<file path="src/rtl/seq_magnitude_comparator.sv">
// Multi-cycle magnitude comparator: scans both operands MSB-first, DIGIT bits per
// clock, and stops at the first differing slice. Signed mode uses offset binary.
module seq_magnitude_comparator #(
  parameter int WIDTH = 16,
  parameter int DIGIT = 4
) (
  input  logic             clk,
  input  logic             rst,
  input  logic             start,
  input  logic             signed_mode,
  input  logic [WIDTH-1:0] A,
  input  logic [WIDTH-1:0] B,
  output logic             busy,
  output logic             done,
  output logic             A_gt_B,
  output logic             A_eq_B,
  output logic             A_ls_B
);

  localparam int N  = WIDTH / DIGIT;
  localparam int CW = (N > 1) ? $clog2(N) : 1;

  localparam logic [0:0] S_IDLE    = 1'b0;
  localparam logic [0:0] S_COMPARE = 1'b1;

  // Flipping the sign bit maps two's complement onto offset binary, so an
  // unsigned slice compare gives the signed ordering.
  localparam logic [WIDTH-1:0] SIGN_MASK = WIDTH'(1) << (WIDTH - 1);

  logic [0:0]       r_state;
  logic [WIDTH-1:0] r_a;
  logic [WIDTH-1:0] r_b;
  logic [CW-1:0]    r_cnt;
  logic             r_busy;
  logic             r_done;
  logic             r_gt;
  logic             r_eq;
  logic             r_ls;

  logic [DIGIT-1:0] w_slice_a;
  logic [DIGIT-1:0] w_slice_b;
  logic             w_last;

  assign w_slice_a = r_a[WIDTH-1 -: DIGIT];
  assign w_slice_b = r_b[WIDTH-1 -: DIGIT];
  assign w_last    = (r_cnt == CW'(N - 1));

  // NOTE: all state updates use non-blocking assignments so every register
  // samples the pre-edge values of the others, regardless of statement order.
  always_ff @(posedge clk) begin
    if (rst) begin
      r_state <= S_IDLE;
      r_a     <= '0;
      r_b     <= '0;
      r_cnt   <= '0;
      r_busy  <= 1'b0;
      r_done  <= 1'b0;
      r_gt    <= 1'b0;
      r_eq    <= 1'b0;
      r_ls    <= 1'b0;
    end else begin
      // NOTE: done defaults low every edge, which makes it a single-cycle pulse.
      r_done <= 1'b0;
      case (r_state)
        S_IDLE: begin
          if (start) begin
            r_a     <= signed_mode ? (A ^ SIGN_MASK) : A;
            r_b     <= signed_mode ? (B ^ SIGN_MASK) : B;
            r_cnt   <= '0;
            r_busy  <= 1'b1;
            r_state <= S_COMPARE;
          end
        end
        S_COMPARE: begin
          if (w_slice_a != w_slice_b) begin
            r_gt    <= (w_slice_a > w_slice_b);
            r_eq    <= 1'b0;
            r_ls    <= (w_slice_a < w_slice_b);
            r_done  <= 1'b1;
            r_busy  <= 1'b0;
            r_state <= S_IDLE;
          end else if (w_last) begin
            r_gt    <= 1'b0;
            r_eq    <= 1'b1;
            r_ls    <= 1'b0;
            r_done  <= 1'b1;
            r_busy  <= 1'b0;
            r_state <= S_IDLE;
          end else begin
            r_a   <= r_a << DIGIT;
            r_b   <= r_b << DIGIT;
            r_cnt <= r_cnt + CW'(1);
          end
        end
        default: r_state <= S_IDLE;
      endcase
    end
  end

  assign busy   = r_busy;
  assign done   = r_done;
  assign A_gt_B = r_gt;
  assign A_eq_B = r_eq;
  assign A_ls_B = r_ls;

endmodule

</file>
<file path="config.mk">
export PLATFORM = asap7
export DESIGN_NAME = seq_magnitude_comparator
export DESIGN_NICKNAME = d
export VERILOG_FILES = /design/src/rtl/seq_magnitude_comparator.sv
export SDC_FILE = /design/constraint.sdc
export NUM_CORES = 1
export LEC_CHECK = 0
export BUFFER_PORTS_ARGS = -buffer_cell BUFx2_ASAP7_75t_R
export CAP_MARGIN = 20
export CORE_MARGIN = 1
export CORE_UTILIZATION = 61
export CORNER = WC
export CTS_CLUSTER_DIAMETER = 8
export CTS_CLUSTER_SIZE = 10
export DETAILED_ROUTE_END_ITERATION = 16
export PLACE_DENSITY = 0.86
export SETUP_SLACK_MARGIN = 20.0
export SYNTH_ARGS = -nofsm -noshare
export SYNTH_HDL_FRONTEND = slang
export SYNTH_SLANG_ARGS = --single-unit
</file>
<file path="constraint.sdc">
# times in ps, capacitances in fF
create_clock -name clk -period 670 [get_ports clk]
set_input_delay 167.5 -clock clk [delete_from_list [all_inputs] [get_ports clk]]
set_output_delay 167.5 -clock clk [all_outputs]
set_load 0.5 [all_outputs]
</file>
* After elaboration in Yosys (flattened, before gate mapping)
Cells that the tools add are included.
** Cells by class
- Reduce and logical (&&, ||, !) cells :: 5
- Bitwise operators :: 3
- Add/sub/neg operators :: 1
- Magnitude comparators :: 2
- Equality and inequality tests :: 6
- Mux-type cells :: 28
** Operator list (number)
- 16-bit two-way mux :: 8
- 16-bit case mux with 2 select lines :: 2
- 1-bit two-way mux :: 12
- 2-bit two-way mux :: 3
- 2-bit inequality test, second input constant :: 3
- 4-bit > comparator :: 1
- 4-bit < comparator :: 1
- 4-bit inequality test :: 1
- 1-bit case mux with 2 select lines :: 2
- 2-bit case mux with 2 select lines :: 1
- 2-bit AND reduction :: 2
- 3-bit by 1-bit inequality test with 1-bit output, second input constant :: 1
- 1-bit inverter :: 3
- 3-bit AND reduction :: 1
- 2-bit by 1-bit adder with 2-bit output, second input constant :: 1
- 2-bit equality test, second input constant :: 1
- 2-bit nonzero test :: 1
- 2-bit OR reduction :: 1
** Storage, ports and cells
- Register bits :: 40
- Word-level logic and storage cells :: 54
- Output and inout bits :: 5

* Logic depth before layout (Yosys ltp)
Gate-level depths: netlist of run 1.
- Depth after elaboration :: 4
- Depth in mapped cells :: 7
- Mapped depth without buffers :: 5

* Worst setup path after synthesis of run 1
No wires, ideal clock.
- Path kind :: reg2reg
- Start point :: register r_a[15]
- End point :: register r_a[13]
- Cell stages (with the launch flop) :: 8
- Path slack :: 258.0 ps
- Library setup time :: 26.8 ps
- Data arrival time :: 385.2 ps
- Period minus slack after synthesis :: 412.0 ps
- Required time :: 643.2 ps
- Cell sequence :: DFFHQNx1 > XNOR2x1 > AND5x1 > AOI21x1 > BUFx3 > NAND2x1 > OA211x2 > BUFx6f
** On the way
- Word-level cells in the longest chain between the ends :: 3
** Ends and longest elaborated chain
- from (decl) :: RTL line 31 : logic [WIDTH-1:0] r_a;
- from (signal assigned) :: RTL line 67 : r_a <= signed_mode ? (A ^ SIGN_MASK) : A;
- from (signal assigned) :: RTL line 90 : r_a <= r_a << DIGIT;
- 4-bit inequality test :: RTL line 75 : if (w_slice_a != w_slice_b) begin
- 2-bit inequality test (no line)
- 3-bit AND reduction (no line)
Every way passes these cells.
A chain may end at the register's enable or synchronous reset.

* Worst setup path in the final report of run 1
- Start point :: register r_a[15]
- End point :: register r_b[9]
** On the way
- Word-level cells in the longest chain between the ends :: 3
** Ends and longest elaborated chain
- 4-bit inequality test :: RTL line 75
- 2-bit inequality test (no line)
- 3-bit AND reduction (no line)
- to (signal assigned) :: RTL line 68 : r_b <= signed_mode ? (B ^ SIGN_MASK) : B;
- to (signal assigned) :: RTL line 91 : r_b <= r_b << DIGIT;
- to (decl) :: RTL line 32 : logic [WIDTH-1:0] r_b;
Every way passes these cells.

==> key figures, run 1 <==
Detailed routing
  – Vias/cell: 6.28
  – M4 WL: 32 µm
  – WL M3: 232 µm
  – Post-route ant nets: 0
  – Drt drc: 0
  – M2 WL: 180 µm
  – Via count: 1,910
  – Uppermost routed layer: M5
  – Iter 0 DRT Violations: 96
  – DR WL/cell: 1.56 µm
  – Pre-Repair DR Iteration Count: 4
  – WL final: 474 µm

Clocking
  – CTS clock-pin slew for the worst setup and hold paths: 54 ps
  – Post-CTS Resized: 0
  – Hold-fix buffers, CTS: 0
  – Num CTS Buffers: 5
  – Setup repair bufs after CTS: 0
  – TritonCTS clock tree: done
  – Clock Path Buffers: 2
  – Worst-Skew Late Latency: 81 ps
  – Clock net sink count: 40
  – CTS HTree Levels: 2
  – Root Driver: BUFx2

Synthesis
  – Distinct cell type count after synthesis: 28
  – YS warnings: 1
  – Synth async-reset ratio: 0%
  – Number of synthesized register bits: 40
  – Syn Nets: 288
  – Post-synth top flop: DFFHQNx1
  – Synth area leaders: DFFHQNx1 (36%), OA211x2 (9.4%), NAND2x1 (7.3%)
  – Area share of the largest cell type after synthesis: 36.0%
  – Cell taking the most area after synthesis: DFFHQNx1
  – Most frequent cells after synthesis: DFFHQNx1 (40), BUFx2 (27), NAND2x1 (27)
  – Top-count cell post-synth: DFFHQNx1
  – Synthesized area: 32.4 µm²
  – Register area share after synthesis: 36.0%
  – Synth Instances: 252
  – Mapped Avg Cell Area: 0.129 µm²

Final layout
  – Util after Layout: 64.1%
  – Layout cell share with drive strength beyond 1: 40.9%
  – Non-Filler Instances: 304
  – Design area: 32.6 µm²
  – Layout Nets: 287
  – Area Growth Syn to Fin: 0.494%
  – # diodes: 0

STA
  – Fin worst setup slack: 186 ps
  – Setup Skew: 9.91 ps
  – Fmax: 2.07 GHz
  – Final worst path period share: 72.2%
  – Slew Limit Fails: 0
  – Min Clock Period, post-route: 484 ps
  – Slew HR: 26.1%
  – Final Hold Vio Count: 0
  – Worst-margin pin slew: 237 ps
  – RSZ-0062 raised after global routing: false
  – Setup-failing EPs final: 0
  – Setup TNS: 0 ps

Placement
  – Routability congestion estimate: 0.498
  – Final HPWL DP: 338 µm
  – Dpl cells: 296
  – # port buffers: 40
  – Placed inst area: 31.8 µm²
  – DP Worst Slack: 187 ps

GRT
  – Grt total ovfl: 0
  – Gr usage total: 7.22%
  – First-pass GRT wire length: 804 µm
  – Pin count of the biggest net entering global routing: 59
  – Number of global-route vias before repair: 1,881

Floorplan
  – Die Y: 9.29 µm
  – Die area: 86.2 µm²
  – Core ar.: 50.8 µm²
  – Die X: 9.29 µm
  – # IOs: 41
  – Row Count: 26
  – Initial Utilization: 63.8%

Setup path
  – CP Launch Type: flop
  – CP Capture Type: flop
  – CP required: 726 ps
  – R2r setup slk: 186 ps
  – Worst-path maximum fanout: 58
  – WP data arrival: 540 ps
  – Crit Path Category: reg2reg

Min path
  – Hold Path Class: reg2reg

Power
  – P per Cell Area: 4140 nW/µm²
  – Peak supply drop: 0.00108 V
  – Lkg Pwr: 342 nW

Outcome
  – Status: finished clean

Flow run
  – Max cap viols: 0
worst paths after layout:
kind / cells after the start / startpoint / end
setup / recovery: 6 / r_a[15]$_SDFFE_PP0P_ / r_b[9]$_SDFFE_PP0P_
hold / removal: 1 / A_eq_B$_SDFFE_PP0P_ / A_eq_B$_SDFFE_PP0P_
setup reg to reg: 6 / r_a[15]$_SDFFE_PP0P_ / r_b[9]$_SDFFE_PP0P_
hold reg to reg: 1 / A_eq_B$_SDFFE_PP0P_ / A_eq_B$_SDFFE_PP0P_
area by class of cell:
type	instances	area [µm²]
Sequential cell	40	11.7
Fill cell	277	18.2
Inverter	20	0.889
Tap cell	52	1.52
Timing Repair Buffer	43	3.15
Multi-Input combinational cell	141	14.6
Clock buffer	8	0.714
cell families after synthesis:
logic type             share of synthesized area (%)
flip-flops                                      36.0
AO/OA/AOI/OAI                                   23.1
buffers and inverters                           18.9
AND/OR/NAND/NOR                                 17.0
XOR/XNOR                                        5.00
state kept, by name, indices dropped and copies added, names as in the netlist:
register  cells
done          1
A_gt_B        1
busy          1
r_state       1
A_eq_B        1
r_b          16
r_a          16
A_ls_B        1
r_cnt         2
placed cells by master (no fill, tap or decap), drive strengths merged:
cell,synthesis,final
BUF,51,51
DFFHQN,40,40
NAND2,27,27
OA211,26,26
AO21,24,24
INV,20,20
NOR2,17,17
AND2,11,11
AO32,10,10
XOR2,6,6
XNOR2,4,4
AOI21,3,3
AND3,2,2
OA21,2,2
OR4,1,1
OR5,1,1
AOI221,1,1
AO221,1,1
OA22,1,1
AOI22,1,1
OR2,1,1
AND5,1,1
OR3,1,1
stage by stage:
step	power [mW]	hold WS [ps]
floorplan	0.111	81.0
global placement	0.106	83.8
detailed placement	0.106	84.9
CTS	0.135	84.4
global route	0.139	89.5
finish	0.135	83.5
metal layers:
| layer | vias to the layer above | global-route usage (%) |
|---|---|---|
| M7 | - | 0 |
| M1 | 812 | - |
| M3 | 90 | 13.6 |
| M2 | 978 | 15.2 |
| M6 | 0 | 0 |
| M4 | 30 | 2.93 |
| M5 | 0 | 3.70 |
critical path: stages (launching register included):
cell and delay, ps:
DFFHQNx1 125, XNOR2x1 46, AND5x1 70, AOI21x1 18
BUFx3 98, NAND2x1 42, OA211x2 47
power by group:
part / total [mW] / leakage [nW] / internal, mW / switching [mW]
logic: 0.0350 / 220 / 0.0197 / 0.0151
registers: 0.0692 / 111 / 0.0638 / 0.00531
clock network: 0.0305 / 10.8 / 0.0131 / 0.0174
Power figures use the tool's default switching activity.
==> run 2: changes to the inputs <==
ABC_AREA = 1   (was not set)
CORE_UTILIZATION = 52   (was 61)
PLACE_DENSITY = 0.78   (was 0.86)
clock period = 410 ps   (was 670 ps; I/O delays follow)
==> key figures, run 2 <==
Setup path
  – WP data arrival: 446 ps
  – CP Capture Type: flop
  – CP required: 470 ps
  – Crit Path Category: reg2reg
  – Cells on worst reg2reg path: 7
  – Worst-path maximum fanout: 17
  – CP Launch Type: flop

Final layout
  – Most common cell after layout, fill and taps aside: BUFx2
  – Leading registers by flop count: r_a: 16 flops, r_b: 16 flops, r_cnt: 2 flops
  – Most frequent cells in the layout: BUFx2 (57), NOR2x1 (55), INVx1 (45)
  – # diodes: 0
  – Layout cell share with drive strength beyond 1: 32.0%
  – Non-Filler Instances: 398
  – Area Growth Syn to Fin: 15.5%
  – Layout Nets: 373

Synthesis
  – YS warnings: 1
  – Synth Instances: 289
  – Top-count cell post-synth: NOR2x1
  – Mapped Avg Cell Area: 0.122 µm²
  – Synth async-reset ratio: 0%
  – Most frequent cells after synthesis: NOR2x1 (55), INVx1 (46), DFFHQNx1 (40)
  – Synth area leaders: DFFHQNx1 (33%), NOR2x1 (14%), NOR2x2 (9.1%)
  – Synthesized area: 35.3 µm²
  – Syn Nets: 325
  – Post-synth top flop: DFFHQNx1
  – Number of synthesized register bits: 40
  – Area share of the largest cell type after synthesis: 33.0%
  – Distinct cell type count after synthesis: 22
  – Cell taking the most area after synthesis: DFFHQNx1
  – Register area share after synthesis: 33.0%

Placement
  – Routability congestion estimate: 0.512
  – # port buffers: 40
  – Final HPWL DP: 421 µm
  – Dpl cells: 385

Detailed routing
  – WL final: 524 µm
  – Drt drc: 0
  – DR WL/cell: 1.32 µm
  – Pre-Repair DR Iteration Count: 3
  – Via count: 2,256
  – Vias/cell: 5.67
  – Iter 0 DRT Violations: 8
  – Post-route ant nets: 0

Power
  – Lkg Pwr: 441 nW
  – Cell Int Power: 0.162 mW
  – Clock power share: 20.6%
  – Peak supply drop: 0.00151 V
  – P per Cell Area: 6010 nW/µm²
  – Comb power frac: 34.1%
  – Switching pwr: 0.0828 mW
  – Total Power: 0.245 mW
  – Flop pwr share: 45.3%
  – Switching Fraction: 33.8%

GRT
  – Number of global-route vias before repair: 2,309
  – Pin count of the biggest net entering global routing: 43
  – Gr usage total: 7.01%
  – Grt total ovfl: 0
  – First-pass GRT wire length: 922 µm

Clocking
  – Clock Path Buffers: 2
  – Worst-Skew Late Latency: 81 ps
  – Hold-fix buffers, CTS: 0
  – TritonCTS clock tree: done
  – Clock net sink count: 40
  – Root Driver: BUFx2
  – Num CTS Buffers: 5
  – CTS clock-pin slew for the worst setup and hold paths: 60 ps
  – CTS HTree Levels: 2

STA
  – Final worst path period share: 94.3%
  – Setup-failing EPs final: 0
  – Slew HR: 54.4%
  – Min Clock Period, post-route: 387 ps
  – Setup TNS: 0 ps
  – Final Hold Vio Count: 0
  – RSZ-0062 raised after global routing: true
  – Setup Skew: 9.00 ps
  – Slew Limit Fails: 0
  – Worst-margin pin slew: 146 ps
  – Fmax: 2.59 GHz

Floorplan
  – # IOs: 41
  – Die X: 10.2 µm
  – Row Count: 30
  – Die Y: 10.2 µm
  – Die area: 105 µm²
  – Initial Utilization: 53.1%
  – Core ar.: 66.5 µm²

Outcome
  – Status: finished clean

Min path
  – Hold Path Class: in2reg
  – Hold depth: 3

Flow run
  – Max cap viols: 0
run 2: per-stage QoR:
step / area [µm²] / util (%) / setup slack, ps / hold WS (ps)
final: 40.8 / 61.4 / 23.5 / 46.6
after global routing: 40.8 / 61.4 / 10.3 / 39.0
after CTS: 40.7 / 61.2 / 19.8 / 44.5
after detailed placement: 39.7 / 59.8 / 19.4 / 87.1
after global placement: 39.7 / 59.8 / 26.9 / 87.3
after floorplan: 35.3 / - / 27.9 / 82.9
run 2: cells by family (layout without fill, tap and decap cells):
logic type,Yosys count,after routing,synth area share (%)
and+or+nand+nor,110,110,31.6
AOI/OAI and AO/OA,68,68,21.0
buffers and inverters,61,110,9.95
DFF,40,40,33.0
xor gates and xnor gates,8,8,3.63
adders and majority gates,2,2,0.743
run 2: path summary, 6_finish.rpt:
check,endpoint,startpoint,slack (ps)
max,r_a[4]$_SDFFE_PP0P_,r_b[12]$_SDFFE_PP0P_,23
min,r_b[0]$_SDFFE_PP0P_,B[0],47
max reg2reg,r_a[4]$_SDFFE_PP0P_,r_b[12]$_SDFFE_PP0P_,23
min reg2reg,busy$_SDFFE_PP0P_,busy$_SDFFE_PP0P_,86
run 2: per-layer routing:
metal / track usage [%] / up-vias / routed length (µm)
M7: 0 / - / 0
M6: 0 / 0 / 0
M5: 2.34 / 0 / 20
M4: 3.45 / 27 / 49
M3: 14.5 / 81 / 260
M2: 13.8 / 1170 / 194
M1: - / 978 / -
run 2: area by class of cell:
class	instances	area, µm²
inverters	46	2.03
multi-input cells	188	20.1
flip-flops and latches	40	11.7
repair buffers	56	4.49
well taps	60	1.75
fillers	368	25.7
clock buffers	8	0.714
run 2: power by group through the flow:
stage	sequential [mW]	combinational, mW	clock [mW]
after floorplan	0.114	0.0722	0
after global placement	0.115	0.0817	0
after detailed placement	0.116	0.0825	0
after CTS	0.111	0.0838	0.0510
after global routing	0.112	0.0881	0.0537
final	0.111	0.0836	0.0505
run 2: critical path, stage by stage, from the launching register on:
cell      delay (ps)
DFFHQNx1         103
XNOR2x2           69
NAND2x2           20
NOR3x1            29
AOI21x1           39
BUFx6f            53
NOR2x1            34
NOR2x2            18
run 2: timing repair:
action | in CTS | in global routing
resized for setup | 0 | 0
setup buffers | 3 | 2
endpoints found under the setup margin | 10 | 16
hold endpoints to repair | 0 | 0
==> run 3: changes to the inputs <==
RECOVER_POWER = 25   (was not set)
==> key figures, run 3 (synthesis results as in run 2) <==
STA
  – Setup TNS: 0 ps
  – RSZ-0062 raised after global routing: true
  – Min Clock Period, post-route: 387 ps
  – Final worst path period share: 94.4%
  – Final Hold Vio Count: 0
  – Slew Limit Fails: 0
  – Fmax: 2.58 GHz
  – Slew HR: 54.4%
  – Setup Skew: 9.00 ps
  – WHS: 46.6 ps
  – Worst-margin pin slew: 146 ps
  – Setup-failing EPs final: 0

Min path
  – Hold path start: B[0]
  – Hold depth: 3
  – Hold Path Sink: r_b[0]$_SDFFE_PP0P_
  – Hold Path Class: in2reg

Detailed routing
  – DR WL/cell: 1.32 µm
  – Pre-Repair DR Iteration Count: 3
  – WL final: 524 µm
  – Via count: 2,256
  – Iter 0 DRT Violations: 8
  – Vias/cell: 5.67
  – Drt drc: 0
  – Post-route ant nets: 0

Clocking
  – Worst-Skew Late Latency: 81 ps
  – TritonCTS clock tree: done
  – CTS clock-pin slew for the worst setup and hold paths: 60 ps
  – Root Driver: BUFx2
  – Hold-fix buffers, CTS: 0
  – Clock net sink count: 40
  – CTS HTree Levels: 2
  – Clock Path Buffers: 2
  – Num CTS Buffers: 5

Setup path
  – Worst reg2reg path endpoint: r_a[4]$_SDFFE_PP0P_
  – Crit path max-delay cell type: DFFHQNx1
  – CP Launch Type: flop
  – Worst Path Buf+Inv: 1
  – Critical-path cell list: XNOR2x2, NAND2x2, NOR3x1, AOI21x1, BUFx6f, NOR2x1, NOR2x2
  – WP data arrival: 447 ps
  – Worst-path maximum fanout: 17
  – Crit Path Category: reg2reg
  – R2r setup slk: 23 ps
  – CP top delay family: flip-flops
  – CP Capture Type: flop
  – Cells on worst reg2reg path: 7
  – Crit path largest cell delay: 103 ps
  – CP required: 470 ps
  – Worst reg2reg startpoint: r_b[12]$_SDFFE_PP0P_

Final layout
  – Layout Nets: 373
  – Most common cell after layout, fill and taps aside: BUFx2
  – Leading registers by flop count: r_a: 16 flops, r_b: 16 flops, r_cnt: 2 flops
  – Most frequent cells in the layout: BUFx2 (57), NOR2x1 (55), INVx1 (45)
  – Layout cell share with drive strength beyond 1: 31.7%
  – # diodes: 0
  – Fill cell count: 369
  – Area Growth Syn to Fin: 15.5%

Floorplan
  – Initial Utilization: 53.1%
  – Core ar.: 66.5 µm²
  – Die Y: 10.2 µm
  – Row Count: 30
  – Die X: 10.2 µm
  – # IOs: 41
  – Die area: 105 µm²

Power
  – Total Power: 0.245 mW
  – Lkg Pwr: 441 nW
  – P per Cell Area: 6010 nW/µm²
  – Peak supply drop: 0.00150 V

GRT
  – Number of global-route vias before repair: 2,309
  – Gr usage total: 7.01%
  – Grt total ovfl: 0
  – First-pass GRT wire length: 922 µm
  – Pin count of the biggest net entering global routing: 43

Flow run
  – Max cap viols: 0

Placement
  – # port buffers: 40
  – Routability congestion estimate: 0.512
  – Final HPWL DP: 421 µm

Outcome
  – Status: finished clean
-- run 3: worst max-delay path by stage --
stage                         startpoint                    to  slack [ps]  cells after the start
finish              r_b[12]$_SDFFE_PP0P_   r_a[4]$_SDFFE_PP0P_          23                      7
floorplan           r_a[15]$_SDFFE_PP0P_  r_a[14]$_SDFFE_PP0P_          28                      7
global placement    r_b[14]$_SDFFE_PP0P_   r_a[4]$_SDFFE_PP0P_          27                      7
CTS                 r_b[15]$_SDFFE_PP0P_   r_a[4]$_SDFFE_PP0P_          20                      7
detailed placement  r_a[13]$_SDFFE_PP0P_   r_a[4]$_SDFFE_PP0P_          19                      7
global route        r_b[15]$_SDFFE_PP0P_   r_a[4]$_SDFFE_PP0P_          10                      7
-- run 3: where the power goes --
group          leakage, nW  switching, mW  internal, mW
logic                  319         0.0466        0.0366
registers              111        0.00711         0.104
clock network         10.8         0.0290        0.0214
total                  441         0.0828         0.162
-- run 3: routing by layer --
| metal | share of wire [%] | vias up | routed length (µm) | GRT usage [%] |
|---|---|---|---|---|
| M6 | 0 | 0 | 0 | 0 |
| M3 | 50 | 81 | 260 | 14.5 |
| M7 | 0 | - | 0 | 0 |
| M2 | 37 | 1170 | 194 | 13.8 |
| M5 | 3.8 | 0 | 20 | 2.34 |
| M1 | - | 978 | - | - |
| M4 | 9.4 | 27 | 49 | 3.45 |
-- run 3: what timing repair did --
action,in CTS,in global routing
setup buffers,3,2
setup endpoints to repair,10,16
resized for setup,0,0
-- run 3: metrics by stage --
stage	utilization (%)	cell area, µm²	setup slack [ps]	instances
CTS	61.2	40.7	19.8	396
global placement	59.8	39.7	26.9	385
floorplan	-	35.3	27.9	289
global route	61.4	40.8	9.82	398
detailed placement	59.8	39.7	19.4	385
finish	61.4	40.8	23.0	398
-- run 3: worst min-delay path, cell delays in order --
cell and delay [ps]:
BUFx2 24, NAND2x1 18, AOI21x1 15
-- run 3: cell type report --
class	count	area [µm²]	share of cell area, %
flip-flops and latches	40	11.7	28.6
inverters	46	2.03	4.97
clock buffers	8	0.714	1.75
multi-input cells	188	20.1	49.4
repair buffers	56	4.49	11.0
well taps	60	1.75	4.29
